## src/rtl/stream_burst_reader_pkg.sv

```systemverilog
// stream_burst_reader shared types: FSM states and burst counter width.
// Imported by the burst reader top and its output register.
package stream_burst_reader_pkg;

  typedef enum logic [1:0] {
    IDLE  = 2'd0,
    BURST = 2'd1,
    DRAIN = 2'd2
  } state_e;

  localparam int BCNT_W = 16;

endpackage

```

## src/rtl/stream_burst_reader_out_reg.sv

```systemverilog
// stream_out_reg: single valid/ready register carrying data and last.
// A load overrides a same-cycle drain, so streaming needs no bubble.
module stream_out_reg
  import stream_burst_reader_pkg::*;
#(
  parameter int WIDTH = 16
) (
  input  logic             clk_i,
  input  logic             rst_i,
  input  logic             load_i,
  input  logic [WIDTH-1:0] data_i,
  input  logic             last_i,
  input  logic             ready_i,
  output logic             valid_o,
  output logic [WIDTH-1:0] data_o,
  output logic             last_o
);

  logic             valid_q, valid_d;
  logic [WIDTH-1:0] data_q, data_d;
  logic             last_q, last_d;

  // next state: load new word, else drop valid once it is taken
  always_comb begin
    valid_d = valid_q;
    data_d  = data_q;
    last_d  = last_q;
    if (load_i) begin
      valid_d = 1'b1;
      data_d  = data_i;
      last_d  = last_i;
    end else if (ready_i) begin
      valid_d = 1'b0;
    end
  end

  // register the output word
  always_ff @(posedge clk_i or posedge rst_i) begin
    if (rst_i) begin
      valid_q <= 1'b0;
      data_q  <= '0;
      last_q  <= 1'b0;
    end else begin
      valid_q <= valid_d;
      data_q  <= data_d;
      last_q  <= last_d;
    end
  end

  assign valid_o = valid_q;
  assign data_o  = data_q;
  assign last_o  = last_q;

endmodule

```

## src/rtl/stream_burst_reader.sv

```systemverilog
// stream_burst_reader: drains an upstream FIFO in bursts with TLAST framing.
// Partial bursts on idle timeout exist only with STREAM_BURST_READER_TIMEOUT_EN.
module stream_burst_reader
  import stream_burst_reader_pkg::*;
#(
  parameter int WIDTH     = 16,
  parameter int DEPTH     = 32,
  parameter int BURST_LEN = 8,
  parameter int TIMEOUT   = 64
) (
  input  logic                       ap_clk,
  input  logic                       ap_rst,
  input  logic [$clog2(DEPTH+1)-1:0] fifo_count,
  input  logic [WIDTH-1:0]           in0_V_V_TDATA,
  input  logic                       in0_V_V_TVALID,
  output logic                       in0_V_V_TREADY,
  output logic [WIDTH-1:0]           out_V_V_TDATA,
  output logic                       out_V_V_TVALID,
  input  logic                       out_V_V_TREADY,
  output logic                       out_V_V_TLAST,
  output logic                       busy,
  output logic [15:0]                burst_cnt
);

  localparam int CW = $clog2(DEPTH+1);

  state_e            state_q, state_d;
  logic [CW-1:0]     rem_q, rem_d;
  logic [BCNT_W-1:0] bcnt_q, bcnt_d;
  logic              full;
  logic              pop;
  logic              in_hs;
  logic              last_hs;

  assign full = fifo_count >= CW'(BURST_LEN);
  assign pop  = (state_q == BURST) && (rem_q != '0)
             && (!out_V_V_TVALID || out_V_V_TREADY);
  assign in_hs   = pop && in0_V_V_TVALID;
  assign last_hs = out_V_V_TVALID && out_V_V_TREADY && out_V_V_TLAST;

`ifdef STREAM_BURST_READER_TIMEOUT_EN
  localparam int TW = $clog2(TIMEOUT+1);

  logic [TW-1:0] tmr_q, tmr_d;
  logic          tmo;

  assign tmo = (state_q == IDLE) && (tmr_q == TW'(TIMEOUT-1))
            && (fifo_count != '0) && !full;

  // idle wait timer: counts while words sit below a full burst
  always_comb begin
    tmr_d = '0;
    if ((state_q == IDLE) && (fifo_count != '0) && !full && !tmo)
      tmr_d = tmr_q + TW'(1);
  end

  // timer register
  always_ff @(posedge ap_clk or posedge ap_rst) begin
    if (ap_rst) tmr_q <= '0;
    else        tmr_q <= tmr_d;
  end
`endif

  // FSM next state, remaining words and completed-burst count
  always_comb begin
    state_d = state_q;
    rem_d   = rem_q;
    bcnt_d  = bcnt_q;
    unique case (state_q)
      IDLE: begin
        if (full) begin
          state_d = BURST;
          rem_d   = CW'(BURST_LEN);
        end
`ifdef STREAM_BURST_READER_TIMEOUT_EN
        else if (tmo) begin
          state_d = BURST;
          rem_d   = fifo_count;
        end
`endif
      end
      BURST: begin
        if (in_hs) begin
          rem_d = rem_q - CW'(1);
          if (rem_q == CW'(1)) state_d = DRAIN;
        end
      end
      DRAIN: begin
        if (last_hs) begin
          state_d = IDLE;
          if (bcnt_q != '1) bcnt_d = bcnt_q + BCNT_W'(1);
        end
      end
      default: state_d = IDLE;
    endcase
  end

  // FSM state registers
  always_ff @(posedge ap_clk or posedge ap_rst) begin
    if (ap_rst) begin
      state_q <= IDLE;
      rem_q   <= '0;
      bcnt_q  <= '0;
    end else begin
      state_q <= state_d;
      rem_q   <= rem_d;
      bcnt_q  <= bcnt_d;
    end
  end

  stream_out_reg #(
    .WIDTH (WIDTH)
  ) u_out (
    .clk_i   (ap_clk),
    .rst_i   (ap_rst),
    .load_i  (in_hs),
    .data_i  (in0_V_V_TDATA),
    .last_i  (rem_q == CW'(1)),
    .ready_i (out_V_V_TREADY),
    .valid_o (out_V_V_TVALID),
    .data_o  (out_V_V_TDATA),
    .last_o  (out_V_V_TLAST)
  );

  assign in0_V_V_TREADY = pop;
  assign busy           = state_q != IDLE;
  assign burst_cnt      = bcnt_q;

endmodule

```

## config.mk

```make
export PLATFORM = asap7
export DESIGN_NAME = stream_burst_reader
export DESIGN_NICKNAME = d
export VERILOG_FILES = /design/src/rtl/stream_burst_reader_pkg.sv /design/src/rtl/stream_burst_reader_out_reg.sv /design/src/rtl/stream_burst_reader.sv
export SDC_FILE = /design/constraint.sdc
export NUM_CORES = 1
export LEC_CHECK = 0
export BUFFER_PORTS_ARGS = -buffer_cell BUFx2_ASAP7_75t_R
export CAP_MARGIN = 5
export CORE_UTILIZATION = 54
export CORNER = WC
export CTS_CLUSTER_SIZE = 8
export DETAILED_ROUTE_END_ITERATION = 7
export HOLD_SLACK_MARGIN = 8.0
export PLACE_DENSITY = 0.81
export SKIP_LAST_GASP = 1
export SYNTH_ARGS = -nofsm -noshare
export SYNTH_HDL_FRONTEND = slang
export SYNTH_SLANG_ARGS = --single-unit
```

## constraint.sdc

```tcl
# times in ps, capacitances in fF
create_clock -name ap_clk -period 650 [get_ports ap_clk]
set_clock_uncertainty 20 [all_clocks]
set_input_delay 32.5 -clock ap_clk [delete_from_list [all_inputs] [get_ports ap_clk]]
set_output_delay 32.5 -clock ap_clk [all_outputs]
set_load 2 [all_outputs]
```

## asap7_excerpts/config.mk

```make
# Some lines of asap7/config.mk
# A value set with ?= is a default, which the design's own settings replace.
export DONT_USE_CELLS          = *x1p*_ASAP7* *xp*_ASAP7*
export DONT_USE_CELLS          += SDF* ICG*
export IO_PLACER_H             ?= M4
export IO_PLACER_V             ?= M5
export PLACE_DENSITY ?= 0.60
export MIN_ROUTING_LAYER       ?= M2
export MIN_CLK_ROUTING_LAYER   ?= M4
export MAX_ROUTING_LAYER       ?= M7
```

## asap7_excerpts/tech.lef

```lef
# Some lines of asap7/lef/asap7_tech_1x_201209.lef
LAYER M1
  TYPE ROUTING ;
  DIRECTION VERTICAL ;
  PITCH 0.036 ;
  WIDTH 0.018 ;
END M1
LAYER M2
  TYPE ROUTING ;
  DIRECTION HORIZONTAL ;
  WIDTH 0.018 ;
  PITCH 0.045 0.036 ;
END M2
LAYER M3
  TYPE ROUTING ;
  DIRECTION VERTICAL ;
  PITCH 0.036 ;
  WIDTH 0.018 ;
END M3
LAYER M4
  TYPE ROUTING ;
  DIRECTION HORIZONTAL ;
  PITCH 0.048 ;
  WIDTH 0.024 ;
END M4
LAYER M5
  TYPE ROUTING ;
  DIRECTION VERTICAL ;
  PITCH 0.048 ;
  WIDTH 0.024 ;
END M5
LAYER M6
  TYPE ROUTING ;
  DIRECTION HORIZONTAL ;
  PITCH 0.064 ;
  WIDTH 0.032 ;
END M6
LAYER M7
  TYPE ROUTING ;
  DIRECTION VERTICAL ;
  PITCH 0.064 ;
  WIDTH 0.032 ;
  TYPE ROUTING ;
  DIRECTION VERTICAL ;
END M7
# Some lines of asap7/lef/asap7sc7p5t_28_R_1x_220121a.lef
SITE asap7sc7p5t
  CLASS CORE ;
  SIZE 0.054 BY 0.270 ;
END asap7sc7p5t
```

## asap7_excerpts/setRC.tcl

```tcl
# Some lines of asap7/setRC.tcl
# kohm/um and fF/um, for estimates until the routed wires are extracted.
set_layer_rc -layer M2 -resistance 4.62311E-02 -capacitance 1.84542E-01
set_layer_rc -layer M3 -resistance 3.63251E-02 -capacitance 1.53955E-01
set_layer_rc -layer M4 -resistance 2.03083E-02 -capacitance 1.89434E-01
set_layer_rc -layer M5 -resistance 1.93005E-02 -capacitance 1.71593E-01
set_layer_rc -layer M6 -resistance 1.18619E-02 -capacitance 1.76146E-01
set_layer_rc -layer M7 -resistance 1.25311E-02 -capacitance 1.47030E-01
set_wire_rc -signal -resistance 3.23151E-02 -capacitance 1.73323E-01
set_wire_rc -clock -resistance 5.13971E-02 -capacitance 1.44549E-01
```

## asap7_excerpts/cells.lib

```liberty
/* Parts of the Liberty data used for synthesis and timing (excerpt, values as in the source).
   Cells: for some kinds of gate, the type with the most instances after synthesis of run 1. It also
   covers part of the worst setup path after layout of run 1. Delay tables are given for some arcs
   of that path. All files have the units and conditions of the first. Other cells, attributes and
   tables are omitted. */
/* asap7/lib/NLDM/asap7sc7p5t_AO_RVT_SS_nldm_211120.lib.gz */
library (asap7sc7p5t_AO_RVT_SS_nldm_211120) {
  delay_model : table_lookup;
  capacitive_load_unit (1,ff);
  leakage_power_unit : "1pW";
  time_unit : "1ps";
  voltage_unit : "1V";
  nom_temperature : 100;
  nom_voltage : 0.63;
  operating_conditions (PVT_0P63V_100C) {
    process : 1;
    temperature : 100;
    voltage : 0.63;
  }
  cell (AO21x1_ASAP7_75t_R) {
    area : 0.08748;
    leakage_power () {
      value : 1595.57;
    }
    pin (Y) {
      direction : output;
      function : "(A1 * A2) + (B)";
    }
    pin (A1) {
      direction : input;
      capacitance : 0.514506;
      rise_capacitance : 0.514506;
      fall_capacitance : 0.50706;
    }
    pin (A2) {
      direction : input;
      capacitance : 0.528252;
      rise_capacitance : 0.528014;
      fall_capacitance : 0.528252;
    }
    pin (B) {
      direction : input;
      capacitance : 0.529141;
      rise_capacitance : 0.525341;
      fall_capacitance : 0.529141;
    }
  }
}
/* asap7/lib/NLDM/asap7sc7p5t_INVBUF_RVT_SS_nldm_220122.lib.gz */
library (asap7sc7p5t_INVBUF_RVT_SS_nldm_211120) {
  lu_table_template (delay_template_7x7_x1) {
    variable_1 : input_net_transition;
    variable_2 : total_output_net_capacitance;
  }
  cell (BUFx2_ASAP7_75t_R) {
    area : 0.0729;
    pin (Y) {
      direction : output;
      function : "A";
      timing () {
        related_pin : "A";
        timing_sense : positive_unate;
        timing_type : combinational;
        cell_rise (delay_template_7x7_x1) {
          index_1 ("5, 10, 20, 40, 80, 160, 320");
          index_2 ("1.44, 2.88, 5.76, 11.52, 23.04, 46.08, 92.16");
          values ( \
            "24.4071, 29.7048, 39.3654, 58.0474, 95.0163, 168.819, 316.285", \
            "26.3042, 31.6256, 41.1868, 59.9505, 96.839, 170.67, 318.201", \
            "29.897, 35.1704, 44.8399, 63.53, 100.531, 174.337, 321.807", \
            "36.702, 41.9959, 51.6744, 70.2806, 107.291, 181.112, 328.579", \
            "46.8935, 52.3365, 62.1418, 80.8792, 117.768, 191.583, 339.081", \
            "60.9308, 66.7068, 76.5867, 95.437, 132.318, 205.994, 353.48", \
            "79.8397, 86.3696, 96.8407, 115.442, 152.355, 226.391, 373.977" \
          );
        }
      }
    }
    pin (A) {
      direction : input;
      capacitance : 0.5065;
      rise_capacitance : 0.5065;
      fall_capacitance : 0.506375;
    }
  }
  cell (INVx1_ASAP7_75t_R) {
    area : 0.04374;
    leakage_power () {
      value : 707.158;
    }
    pin (Y) {
      direction : output;
      function : "!A";
    }
    pin (A) {
      direction : input;
      capacitance : 0.578766;
      rise_capacitance : 0.578766;
      fall_capacitance : 0.578112;
    }
  }
}
/* asap7/lib/NLDM/asap7sc7p5t_OA_RVT_SS_nldm_211120.lib.gz */
library (asap7sc7p5t_OA_RVT_SS_nldm_211120) {
  cell (OA21x2_ASAP7_75t_R) {
    area : 0.10206;
    leakage_power () {
      value : 2495.68;
    }
    pin (Y) {
      direction : output;
      function : "(A1 * B) + (A2 * B)";
    }
    pin (A1) {
      direction : input;
      capacitance : 0.513005;
      rise_capacitance : 0.508331;
      fall_capacitance : 0.513005;
    }
    pin (A2) {
      direction : input;
      capacitance : 0.542924;
      rise_capacitance : 0.542924;
      fall_capacitance : 0.542145;
    }
    pin (B) {
      direction : input;
      capacitance : 0.531608;
      rise_capacitance : 0.531608;
      fall_capacitance : 0.525547;
    }
  }
}
/* asap7/lib/NLDM/asap7sc7p5t_SEQ_RVT_SS_nldm_220123.lib */
library (asap7sc7p5t_SEQ_RVT_SS_nldm_220123) {
  cell (DFFASRHQNx1_ASAP7_75t_R) {
    area : 0.37908;
    leakage_power () {
      value : 4004.39;
    }
    pin (QN) {
      direction : output;
      function : "IQN";
    }
    pin (CLK) {
      direction : input;
      capacitance : 0.433982;
      rise_capacitance : 0.433982;
      fall_capacitance : 0.433396;
    }
    pin (D) {
      direction : input;
      capacitance : 0.527811;
      rise_capacitance : 0.527811;
      fall_capacitance : 0.521693;
    }
    pin (RESETN) {
      direction : input;
      capacitance : 0.704025;
      rise_capacitance : 0.704025;
      fall_capacitance : 0.701066;
    }
    pin (SETN) {
      direction : input;
      capacitance : 1.02641;
      rise_capacitance : 1.02641;
      fall_capacitance : 1.0259;
    }
    ff (IQN,IQNN) {
      clear : "!SETN";
      clocked_on : "CLK";
      next_state : "!D";
      preset : "!RESETN";
    }
  }
}
/* asap7/lib/NLDM/asap7sc7p5t_SIMPLE_RVT_SS_nldm_211120.lib.gz */
library (asap7sc7p5t_SIMPLE_RVT_SS_nldm_211120) {
  lu_table_template (delay_template_7x7_x1) {
    variable_1 : input_net_transition;
    variable_2 : total_output_net_capacitance;
  }
  cell (AND4x1_ASAP7_75t_R) {
    area : 0.10206;
    pin (Y) {
      direction : output;
      function : "(A * B * C * D)";
      timing () {
        related_pin : "C";
        timing_sense : positive_unate;
        timing_type : combinational;
        cell_rise (delay_template_7x7_x1) {
          index_1 ("5, 10, 20, 40, 80, 160, 320");
          index_2 ("0.72, 1.44, 2.88, 5.76, 11.52, 23.04, 46.08");
          values ( \
            "42.6925, 49.1964, 60.2025, 79.7712, 117.068, 190.849, 338.085", \
            "43.8731, 50.4085, 61.403, 80.9783, 118.27, 192.053, 339.292", \
            "45.9436, 52.4657, 63.4462, 83.0144, 120.322, 194.108, 341.348", \
            "49.8562, 56.3401, 67.2773, 86.8373, 124.142, 197.926, 345.17", \
            "56.5809, 63.245, 74.4758, 94.2059, 131.554, 205.337, 352.605", \
            "67.1989, 74.1178, 85.4863, 105.533, 143.366, 217.299, 364.518", \
            "83.2477, 90.7272, 102.639, 123.149, 161.103, 235.43, 382.97" \
          );
        }
      }
    }
    pin (A) {
      direction : input;
      capacitance : 0.553061;
      rise_capacitance : 0.552403;
      fall_capacitance : 0.553061;
    }
    pin (B) {
      direction : input;
      capacitance : 0.510941;
      rise_capacitance : 0.510941;
      fall_capacitance : 0.502132;
    }
    pin (C) {
      direction : input;
      capacitance : 0.507309;
      rise_capacitance : 0.507309;
      fall_capacitance : 0.496968;
    }
    pin (D) {
      direction : input;
      capacitance : 0.526481;
      rise_capacitance : 0.526481;
      fall_capacitance : 0.514802;
    }
  }
  cell (NAND2x1_ASAP7_75t_R) {
    area : 0.08748;
    leakage_power () {
      value : 1019.9;
    }
    pin (Y) {
      direction : output;
      function : "(!A) + (!B)";
    }
    pin (A) {
      direction : input;
      capacitance : 0.924899;
      rise_capacitance : 0.924899;
      fall_capacitance : 0.89242;
    }
    pin (B) {
      direction : input;
      capacitance : 0.924444;
      rise_capacitance : 0.924352;
      fall_capacitance : 0.924444;
    }
  }
}
```

After elaboration in Yosys (flattened, before gate mapping)
Index checks and enable logic that the tools add are counted.
Operators by class
  magnitude comparators: 1
  add/subtract/negate cells: 2
  reductions and logical operators: 15
  mux-type cells: 10
  equality and inequality tests: 8
Operator list (number)
  $add A16 B1 Y16 const B: 1
  $ne A16 B16 Y1 const B: 1
  $mux W6: 2
  $pmux W6 S2: 1
  $mux W2: 4
  $eq A6 B1 Y1 const B: 1
  $ge A6 B4 Y1 const B: 1
  $ne A2 B2 Y1 const B: 3
  $pmux W2 S3: 1
  $reduce_and A3 Y1: 2
  $reduce_bool A2 Y1: 3
  $reduce_bool A6 Y1: 1
  $sub A6 B1 Y6 const B: 1
  $logic_and A1 B1 Y1: 5
  $reduce_and A4 Y1: 1
  $eq A2 B1 Y1 const B: 1
  $eq A2 B2 Y1 const B: 1
  $logic_not A2 Y1: 1
  $mux W1: 2
  $ne A2 B1 Y1 const B: 1
  $logic_not A1 Y1: 1
  $logic_or A1 B1 Y1: 1
Word-level totals
  logic and storage cells: 42
  output and inout bits: 36
  register bits after elaboration: 42
  input bits: 26

Depth between registers and ports, before layout
Gate-level depths: netlist of run 1.
  depth after elaboration: 6
  mapped depth: 6
  depth with buffers taken out: 5

By module
From an unflattened synthesis of run 1, not the netlist that was laid out.
Second synthesis, totals
  cells, all modules: 213
  area, all modules: 31.872 um2
Modules (own cells, without submodules)
  stream_burst_reader: area each 20.120 um2, times used 1, seq. area each 9.098 um2, cells each 136
  stream_out_reg: area each 11.751 um2, times used 1, seq. area each 6.823 um2, cells each 77

Least setup slack after synthesis of run 1
No wires, ideal clock.
  kind: reg-to-reg
  start point: reg bcnt_q[5] (netlist: burst_cnt[5])
  end point: reg bcnt_q[15] (netlist: burst_cnt[15])
  library setup time: 38.3 ps
  path slack: 147.7 ps
  cell stages (with the launch flop): 6
  buffers on the path: 0
  arrival time: 444.1 ps
  cell sequence: DFFASRHQNx1 -> OR5x1 -> OR2x2 -> OR5x2 -> OR5x1 -> NAND2x1
On the way
  longest elaborated chain between the ends: 2
  elaborated cells between the ends (all ways): 3
  those cells by class: add/sub (1); eq/ne (1); reduce/logical (1)
RTL lines
  start, declared: RTL line stream_burst_reader.sv:29  | logic [BCNT_W-1:0] bcnt_q, bcnt_d;
  start signal, assigned: RTL line stream_burst_reader.sv:107  | bcnt_q <= bcnt_d;
  parallel branches: the longest is 2 deep, another holds $add A16 B1 Y16
Parallel ways; which one is timed is not known.
A chain may end at the register's enable or synchronous reset.

Worst setup path after layout of run 1
  start point: reg rem_q[0]
  end point: out in0_V_V_TREADY
On the way
  longest elaborated chain between the ends: 3
RTL lines
  start, declared: RTL line stream_burst_reader.sv:28  | logic [CW-1:0] rem_q, rem_d;
  start signal, assigned: RTL line stream_burst_reader.sv:106  | rem_q <= rem_d;
  $reduce_bool A6 Y1: RTL line stream_burst_reader.sv:36  | assign pop = (state_q == BURST) && (rem_q != '0)
  $logic_and A1 B1 Y1: RTL line stream_burst_reader.sv:36
  $logic_and A1 B1 Y1: RTL line stream_burst_reader.sv:37  | && (!out_V_V_TVALID || out_V_V_TREADY);
  end, declared: RTL line stream_burst_reader.sv:16  | output logic in0_V_V_TREADY,
Every way passes these cells.

The excerpt's cells in the synthesized netlist of run 1
Cells by type
  DFFASRHQNx1: number 42, total area 15.921 um2
  INVx1: number 42, total area 1.837 um2
  OA21x2: number 21, total area 2.143 um2
  AO21x1: number 21, total area 1.837 um2
  NAND2x1: number 10, total area 0.875 um2
  BUFx2: number 7, total area 0.510 um2
  AND4x1: number 4, total area 0.408 um2
  types not in the excerpt (20): number 65, total area 7.144 um2
  all cells: number 212, total area 30.676 um2

Cell delays on the worst setup path of the routed design of run 1
Extracted parasitics: loads include the wires, and delays are computed at the effective capacitance, not at the whole load.
Start of the path
  kind: reg-to-output
  launch clock arrival: 80.8 ps
Arc by arc
  DFFASRHQNx1: arc CLK->QN, edge in and out rise->fall, wire delay to the input 0.0 ps, input transition 57.7 ps, output load 4.34 fF, cell delay 131.3 ps, arrival at the output 212.1 ps
  AND4x1: arc C->Y, edge in and out fall->fall, wire delay to the input 0.6 ps, input transition 77.2 ps, output load 2.67 fF, cell delay 53.7 ps, arrival at the output 266.4 ps
  NAND2x1: arc A->Y, edge in and out fall->rise, wire delay to the input 0.2 ps, input transition 33.8 ps, output load 7.89 fF, cell delay 71.2 ps, arrival at the output 337.8 ps
  BUFx2: arc A->Y, edge in and out rise->rise, wire delay to the input 1.3 ps, input transition 127.8 ps, output load 6.60 fF, cell delay 73.0 ps, arrival at the output 412.0 ps
  AND4x1: arc C->Y, edge in and out rise->rise, wire delay to the input 0.9 ps, input transition 56.3 ps, output load 0.58 fF, cell delay 51.3 ps, arrival at the output 464.3 ps
  BUFx2: arc A->Y, edge in and out rise->rise, wire delay to the input 0.0 ps, input transition 21.3 ps, output load 2.46 fF, cell delay 33.9 ps, arrival at the output 498.3 ps
At the end point
  arrival time: 498.6 ps
  data required time: 597.5 ps
  path slack: 98.9 ps

==> results.md, run 1 <==
- Max-slew headroom: 0.360
- Maximum vdd drop: approximately 1700 uV
- Die Y: 9.54 um
- Fillers: ~260
- Synthesis-to-finish area growth: 39.5%
- R2R setup slack: around 120 ps
- Port-buffer cells: 58
- Final hold vios: 0
- Initial Util: 0.561
- Critical path class: reg2out
- Via count: about 2500
- CTS H-tree depth: 2
- Clock-pin slew on the worst setup and hold paths: 59 ps
- Total leakage power: approximately 380 nW
- Hold endpoint: u_out.valid_o
- Post-route DRC: 0
- Share of layout cells above drive strength 1: 0.466
- Post-layout min period: around 550 ps
- Crit path max fanout: 11
- Post-synth cell types: 27
- Final nets: 394
- Die Wd: ~9.5 um
- Iter 0 DRT Violations: 30
- # setup viols final: 0
- CP delay by family, top: simple AND/OR/NAND/NOR gates
- IO Pins: 62
- Warnings, synthesis: 1
- Gate Count Post-Synth: approximately 210
- Number of max-cap violations: 0
- Die Area: just over 90 sq um
- Crit path launch type: flop
- Clk buf depth: 2
- N_diodes: 0
- Worst reg-to-reg path cell count: 6
- # rows: 27
- Finished Cell Area: between 40 and 50 sq um
- Core area: about 55 sq um
- RSZ-0062 raised after global routing: no
- Final period util: 0.848
- Seq/Total Area, Yosys: 0.519
- Crit path largest cell delay: about 130 ps
- Pwr dens: about 6100 mW/mm^2
- Hold Crit Depth: 5
- Final estimated routing congestion in global placement: between 0.5 and 0.6
- Clock buffer count from CTS: 5
- Pre-antenna DRT Iters: 4
- Area post-placement: around 38 sq um
- Final ANT Viol Nets: 0
- Worst path cell trace: AND4x1 > NAND2x1 > BUFx2 > AND4x1 > BUFx2
- Reg2reg end: u_out.data_o[13]
- Number of global-route vias before repair: about 2500
- CTS tree: done
- Setup TNS: 0 ps
- Yosys reg bits: 42
- Root Driver: BUFx2
- Tot GR Track Use: 0.0912
- DR WL/cell: 1.54 um
- Slew Viols, Final: 0
- Syn_area_per_cell: roughly 0.14 sq um
- First-pass GRT wire length: about 1100 um
- Vias per cell: slightly below 6
- Actual slew at the worst max-slew pin: a little over 200 ps
- Fmax: 1810 MHz
- Skew-Pair Late Insertion Delay: 81 ps
- Post-CTS Setup Bufs: 0
- Worst min-delay path category: in2reg
- Mapped cell area: 30.7 sq um
- RR Startpoint: rem_q[0]
- Critical path data required time: about 600 ps
- Largest net degree at the start of global routing: 31
- Buf/Inv on CP: 2
- Final wirelength: between 600 and 700 um
- Sink Count: 42
- Nature of the critical path endpoint: primary output
- Critical Path AT: 499 ps
- Outcome: finished clean
- Global route overflow: 0
- DP Wirelength: 427 um
- Hold wc startpoint: out_V_V_TREADY
- Slowest CP cell: DFFASRHQNx1
cell type report:
type / count / area (sq um) / share of cell area
multi-input combinational: 118 / 12.2 / 0.286
timing repair buffer: 116 / 8.50 / 0.199
clock buffer: 8 / 0.816 / 0.0191
tap: 54 / 1.57 / 0.0368
sequential: 42 / 15.9 / 0.372
inverter: 43 / 1.91 / 0.0446
tie: 42 / 1.84 / 0.0429
Yosys cell counts:
cell type / instances / area [sq um]
AND2x2: 9 / 0.787
OR2x2: 4 / 0.350
AND3x1: 7 / 0.612
AOI21x1: 2 / 0.233
OR4x1: 2 / 0.204
OAI22x1: 3 / 0.437
INVx1: 42 / 1.84
OA21x2: 21 / 2.14
XNOR2x1: 3 / 0.525
NOR2x1: 3 / 0.262
OR5x1: 4 / 0.467
NOR3x1: 1 / 0.160
BUFx3: 1 / 0.0875
OA211x2: 2 / 0.233
INVx2: 1 / 0.0583
XNOR2x2: 6 / 0.962
NAND2x1: 10 / 0.875
OAI21x1: 4 / 0.467
AO21x1: 21 / 1.84
AO221x1: 1 / 0.146
DFFASRHQNx1: 42 / 15.9
OR3x1: 7 / 0.612
BUFx2: 7 / 0.510
AND4x1: 4 / 0.408
OR5x2: 2 / 0.262
OR4x2: 2 / 0.233
TIEHIx1: 1 / 0.0437
state kept, by name (all words and copies together), names as in the netlist:
signal and flops:
burst_cnt 16, u_out.data_o 16, rem_q 6, state_q 2, u_out.last_o 1, u_out.valid_o 1
cells by family after synthesis:
| kind of cell | after synthesis | synth area share |
|---|---|---|
| AOI/OAI and AO/OA | 54 | 0.179 |
| other | 1 | 0.00143 |
| DFF | 42 | 0.519 |
| and+or+nand+nor | 55 | 0.171 |
| buffers and inverters | 51 | 0.0813 |
| xor gates and xnor gates | 9 | 0.0485 |
layout by cell type (no fill, tap or decap), drive strengths merged, types with 3 or more instances in the layout:
cell type,netlist,routed
OR2,4,4
BUF,8,124
OR5,6,6
AND2,9,9
OAI21,4,4
DFFASRHQN,42,42
AND3,7,7
AO21,21,21
OR4,4,4
OA21,21,21
INV,43,43
NOR2,3,3
AND4,4,4
XNOR2,9,9
OAI22,3,3
NAND2,10,10
TIEHI,1,42
OR3,7,7
per-stage QoR:
step | hold slack [ps] | util | power [W] | setup WS [ps] | std cells
final | 12.0 | 0.782 | 0.000260 | 98.9 | 423
after global routing | 9.20 | 0.782 | 0.000269 | 84.7 | 423
after CTS | 8.09 | 0.780 | 0.000259 | 101 | 422
after detailed placement | 37.9 | 0.696 | 0.000209 | 130 | 362
after global placement | 37.8 | 0.696 | 0.000207 | 137 | 362
after floorplan | 27.3 | - | 0.000181 | 148 | 253
worst min-delay path: stages:
cell and delay, ps:
BUFx2 20, BUFx2 26, BUFx2 24, OR2x2 31, NAND2x1 14
power by group:
part	switching (W)	total [W]	internal, W
Sequential	0.0000111	0.0000918	0.0000806
Combinational	0.0000620	0.000133	0.0000706
Clock	0.0000186	0.0000350	0.0000164
what timing repair did:
action | in CTS | in global routing
hold buffers | 52 | 1
hold endpoints to repair | 29 | 1
resized for setup | 0 | 0
worst max-delay path by stage:
stage / startpoint / end / slack [ps] / cells past startpoint
floorplan: burst_cnt[5] / burst_cnt[15] / 148 / 5
global placement: burst_cnt[5] / burst_cnt[15] / 137 / 5
detailed placement: burst_cnt[5] / burst_cnt[15] / 130 / 5
CTS: rem_q[0] / in0_V_V_TREADY / 101 / 5
global route: rem_q[0] / in0_V_V_TREADY / 85 / 5
finish: rem_q[0] / in0_V_V_TREADY / 99 / 5
per-layer routing:
metal	global-route usage	up-vias	wire, um
M4	0.0322	46	59
M5	0.0475	0	48
M6	0	0	0
M1	-	959	-
M2	0.177	1332	206
M3	0.191	155	336
M7	0	-	0
Note: power is estimated with default switching activity, not from simulation.
==> run 2: changes to the inputs <==
--- a/config.mk
+++ b/config.mk
@@ -7,12 +7,12 @@
 export LEC_CHECK = 0
 export BUFFER_PORTS_ARGS = -buffer_cell BUFx2_ASAP7_75t_R
 export CAP_MARGIN = 5
-export CORE_UTILIZATION = 54
+export CORE_UTILIZATION = 48
 export CORNER = WC
 export CTS_CLUSTER_SIZE = 8
 export DETAILED_ROUTE_END_ITERATION = 7
 export HOLD_SLACK_MARGIN = 8.0
-export PLACE_DENSITY = 0.81
+export PLACE_DENSITY = 0.76
 export SKIP_LAST_GASP = 1
 export SYNTH_ARGS = -nofsm -noshare
 export SYNTH_HDL_FRONTEND = slang
==> constraint.sdc (replaced) <==
# times in ps, capacitances in fF
create_clock -name ap_clk -period 445 [get_ports ap_clk]
set_clock_uncertainty 20 [all_clocks]
set_input_delay 22.25 -clock ap_clk [delete_from_list [all_inputs] [get_ports ap_clk]]
set_output_delay 22.25 -clock ap_clk [all_outputs]
set_load 2 [all_outputs]
==> results.md, run 2 (same netlist as run 1, synthesis figures left out) <==
- Outcome: complete, but fails checks
- Violated checks: negative setup slack
- Nature of the critical path endpoint: flop
- Worst-case hold slack: 17.1 ps
- Skew-Pair Late Insertion Delay: around 80 ps
- # setup viols final: 4
- Worst reg-to-reg path cell count: 5
- Total leakage power: around 420 nW
- Die Y: 9.99 um
- Max-slew headroom: 0.560
- RR Startpoint: burst_cnt[4]
- Maximum vdd drop: between 2000 and 2500 uV
- Critical path data required time: ~480 ps
- Final Core Density: 0.724
- Post-layout min period: ~460 ps
- Crit path max fanout: 4
- Clock buffer count from CTS: 5
- Critical Path AT: approximately 500 ps
- Fillers: roughly 320
- Post-route DRC: 0
- Reg2reg end: burst_cnt[15]
- Core area: 62.2 sq um
- Final wirelength: between 600 and 700 um
- DP Wirelength: roughly 470 um
- Clock-pin slew on the worst setup and hold paths: slightly above 60 ps
- RSZ-0062 raised after global routing: yes
- Tot GR Track Use: 0.0878
- Commonest non-fill, non-tap cell in the layout: BUFx2
- Die Area: roughly 100 sq um
- Finished Cell Area: ~45 sq um
- Port-buffer cells: 58
- Initial Util: 0.494
- Pre-antenna DRT Iters: 4
- Sink Count: between 40 and 50
- Die Wd: about 10 um
- Final hold vios: 0
- Total power: roughly 0.00036 W
- Number of max-cap violations: 0
- DR WL/cell: 1.51 um
- Fmax: roughly 2200 MHz
- # rows: 29
- Crit path launch type: flop
- Iter 0 DRT Violations: 33
- Synthesis-to-finish area growth: 46.6%
- N_diodes: 0
- Final estimated routing congestion in global placement: around 0.53
- Area of the multi-input gates: 12.3 sq um
- Area post-placement: 40.2 sq um
- IO Pins: slightly above 60
- Final ANT Viol Nets: 0
- Non-Filler Instances: 457
- Worst min-delay path category: in2async
- Final period util: 1.03
- First-pass GRT wire length: 1140 um
- Critical path class: reg2reg
- Root Driver: BUFx2
- Post-layout worst setup margin: -13.3 ps
- Vias per cell: about 5.9
- CTS tree: done
- Pwr dens: 8100 mW/mm^2
- CTS H-tree depth: 2
- Clk buf depth: 2
- Largest net degree at the start of global routing: 22
- Placed Cells: a little under 400
- Most frequent cells in the layout: BUFx2, DFFASRHQNx1, TIEHIx1
- Via count: 2679
- R2R setup slack: -13 ps
- Final nets: roughly 430
- Number of global-route vias before repair: 2593
- Share of layout cells above drive strength 1: 0.509
- Actual slew at the worst max-slew pin: ~140 ps
- Slew Viols, Final: 0
- Sequential cell area: between 15 and 20 sq um
- Global route overflow: 0
-- run 2: cell types whose count changed in the layout (fill, tap and decap cells not counted), sizes merged --
cell	before	now
BUF	124	153
INV	43	44
-- run 2: layer usage --
| layer | GRT usage | up-vias | routed length (um) |
|---|---|---|---|
| M3 | 0.194 | 195 | 364 |
| M6 | 0 | 0 | 0 |
| M5 | 0.0231 | 0 | 27 |
| M7 | 0 | - | 0 |
| M2 | 0.172 | 1418 | 220 |
| M4 | 0.0353 | 45 | 79 |
| M1 | - | 1021 | - |
-- run 2: worst max path at each step --
stage	start	end	slack, ps	cells past startpoint
floorplan	burst_cnt[5]	burst_cnt[15]	-57	5
global placement	burst_cnt[7]	burst_cnt[15]	-6	5
detailed placement	burst_cnt[5]	burst_cnt[15]	-10	5
CTS	burst_cnt[4]	burst_cnt[15]	-13	5
global route	burst_cnt[4]	burst_cnt[15]	-25	5
finish	burst_cnt[4]	burst_cnt[15]	-13	5
-- run 2: metrics by stage --
step	worst slack, ps	setup TNS [ps]
after floorplan	-56.6	-242
after global routing	-24.8	-82.7
after detailed placement	-9.76	-13.3
final	-13.3	-28.2
after global placement	-6.07	-6.07
after CTS	-13.5	-30.4
-- run 2: cell type report --
type                            count  area share
Clock buffer                        6      0.0120
Clock inverter                      1     0.00162
Inverter                           43      0.0425
Multi-Input combinational cell    118       0.273
Sequential cell                    42       0.354
Tap cell                           58      0.0376
Tie cell                           42      0.0408
Timing Repair Buffer              147       0.239
-- run 2: power breakdown --
part	switching, W	internal (W)
registers	0.0000115	0.000118
clock network	0.0000278	0.0000157
logic	0.0000946	0.0000966
total	0.000134	0.000230
-- run 2: worst max-delay path, cell delays in order (launching register included) --
cell	delay (ps)
DFFASRHQNx1	102
OR5x1	83
OR2x2	42
OR5x2	91
OR5x1	77
NAND2x1	20
-- run 2: what timing repair did --
item / 4_1_cts / 5_1_grt
hold buffers: 54 / 1
setup buffers: 1 / 1
endpoints found under the setup margin: 5 / 12
hold endpoints to repair: 38 / 3
resized for setup: 0 / 1
pin swaps: 2 / 1
==> run 3: changes to the inputs <==
--- a/config.mk
+++ b/config.mk
@@ -13,7 +13,7 @@
 export DETAILED_ROUTE_END_ITERATION = 7
 export HOLD_SLACK_MARGIN = 8.0
 export PLACE_DENSITY = 0.76
-export SKIP_LAST_GASP = 1
 export SYNTH_ARGS = -nofsm -noshare
 export SYNTH_HDL_FRONTEND = slang
 export SYNTH_SLANG_ARGS = --single-unit
+export TNS_END_PERCENT = 5
==> results.md, run 3 (same netlist as run 1, synthesis figures left out) <==
- Outcome: complete, but fails checks
- Violated checks: negative setup slack
- Skew-Pair Late Insertion Delay: roughly 80 ps
- Clock-pin slew on the worst setup and hold paths: 58 ps
- Number of global-route vias before repair: 2564
- Crit path launch type: flop
- Seq pwr share: 0.343
- Fillers: 320
- Switching share of power: 0.359
- Worst reg-to-reg path cell count: 5
- Pwr dens: around 8200 mW/mm^2
- Most frequent cells in the layout: BUFx2, DFFASRHQNx1, TIEHIx1
- Final hold vios: 0
- Final estimated routing congestion in global placement: around 0.53
- CTS H-tree depth: 2
- Final nets: approximately 430
- Reg2reg end: burst_cnt[15]
- Critical path class: reg2reg
- Largest net degree at the start of global routing: 24
- Placed Cells: between 300 and 400
- Sink Count: between 40 and 50
- WL M2: approximately 220 um
- # setup viols final: 5
- DR WL/cell: 1.42 um
- CP Capture Point: burst_cnt[15]
- DP Wirelength: between 400 and 500 um
- M4 wire length: 73 um
- Critical path data required time: a little under 500 ps
- Slew Viols, Final: 0
- Maximum vdd drop: between 2000 and 2500 uV
- Nature of the critical path endpoint: flop
- RSZ-0062 raised after global routing: yes
- Worst min-delay path category: in2reg
- R2R setup slack: -17 ps
- Final Core Density: 0.729
- Final period util: 1.04
- Via count: 2595
- Area post-placement: between 40 and 50 sq um
- Total leakage power: between 400 and 500 nW
- Number of max-cap violations: 0
- Pre-antenna DRT Iters: 3
- Post-route DRC: 0
- Die Wd: around 10 um
- Int Pwr: 0.000238 W
- Initial Util: 0.494
- Clk buf depth: 2
- Share of layout cells above drive strength 1: 0.510
- Origin of the worst setup path: burst_cnt[7]
- # rows: 29
- P_sw: about 0.00013 W
- Hold wc startpoint: in0_V_V_TVALID
- Core area: 62.2 sq um
- Clock share of power: 0.138
- Synthesis-to-finish area growth: 47.7%
- Post-CTS sizing: 0
- Clock buffer count from CTS: 5
- Root Driver: BUFx2
- Iter 0 DRT Violations: 59
- Port-buffer cells: 58
- RR Startpoint: burst_cnt[7]
- Crit path max fanout: 4
- IO Pins: 62
- M3 Wirelength: roughly 330 um
- Final wirelength: about 650 um
- Max-slew headroom: 0.516
- N_diodes: 0
- Tot GR Track Use: 0.0858
- CTS tree: done
- Actual slew at the worst max-slew pin: about 150 ps
- Die Area: about 100 sq um
- Worst-case hold slack: around 22 ps
- Post-layout min period: ~460 ps
- Finished Cell Area: 45.3 sq um
- Comb pwr share: 0.519
- Global route overflow: 0
- First-pass GRT wire length: ~1100 um
- Die Y: 9.99 um
- Vias per cell: about 5.6
- Final ANT Viol Nets: 0
- Post-layout worst setup margin: -16.8 ps
- Non-Filler Instances: 460
- Critical Path AT: roughly 500 ps
- Commonest non-fill, non-tap cell in the layout: BUFx2
- Fmax: between 2000 and 2500 MHz
[run 3: worst min path at each step]
stage                       to  slack [ps]  cells past startpoint
6_report              rem_q[4]          22                      5
5_1_grt        u_out.data_o[7]          19                      5
3_3_place_gp   u_out.data_o[4]          42                      2
2_1_floorplan  u_out.data_o[0]          17                      1
3_5_place_dp   u_out.data_o[4]          43                      2
4_1_cts               rem_q[4]          17                      5
[run 3: per-layer routing]
| layer | track usage | part of all wire | up-vias |
|---|---|---|---|
| M1 | - | - | 1024 |
| M2 | 0.178 | 0.34 | 1378 |
| M3 | 0.185 | 0.51 | 161 |
| M4 | 0.0333 | 0.11 | 32 |
| M5 | 0.0189 | 0.034 | 0 |
| M6 | 0 | 0 | 0 |
| M7 | 0 | 0 | - |
[run 3: through the flow]
step           total power (W)  setup TNS (ps)  setup slack (ps)
4_1_cts               0.000372           -23.9             -13.0
2_1_floorplan         0.000264            -244             -56.7
3_3_place_gp          0.000312           -5.25             -5.25
3_5_place_dp          0.000314           -6.01             -6.01
6_report              0.000373           -40.3             -16.8
5_1_grt               0.000386           -91.0             -23.3
[run 3: power groups by stage]
| stage | clock (W) | combinational (W) | sequential [W] |
|---|---|---|---|
| after global placement | 0 | 0.000182 | 0.000130 |
| after CTS | 0.0000521 | 0.000192 | 0.000128 |
| after detailed placement | 0 | 0.000184 | 0.000130 |
| after global routing | 0.0000537 | 0.000203 | 0.000129 |
| after floorplan | 0 | 0.000130 | 0.000134 |
| final | 0.0000514 | 0.000193 | 0.000128 |
[run 3: critical path: stages, from the launching register on]
cell and delay, ps:
DFFASRHQNx1 104, OR5x1 81, OR2x2 41, OR5x2 93, OR5x1 78, NAND2x1 19
[run 3: repair_timing]
item | CTS | global route
endpoints found under the setup margin | 4 | 7
setup buffers | 1 | 1
hold buffers | 56 | 0
hold endpoints to repair | 41 | 0
pin swaps | 2 | 2
[run 3: final cells by class]
cell class	count	area [sq um]	area share
well taps	58	1.69	0.0373
clock buffers	7	0.744	0.0164
clock inverters	1	0.0875	0.00193
repair buffers	149	10.9	0.240
inverters	43	1.91	0.0422
multi-input cells	118	12.2	0.270
tie cells	42	1.84	0.0406
flip-flops and latches	42	15.9	0.351
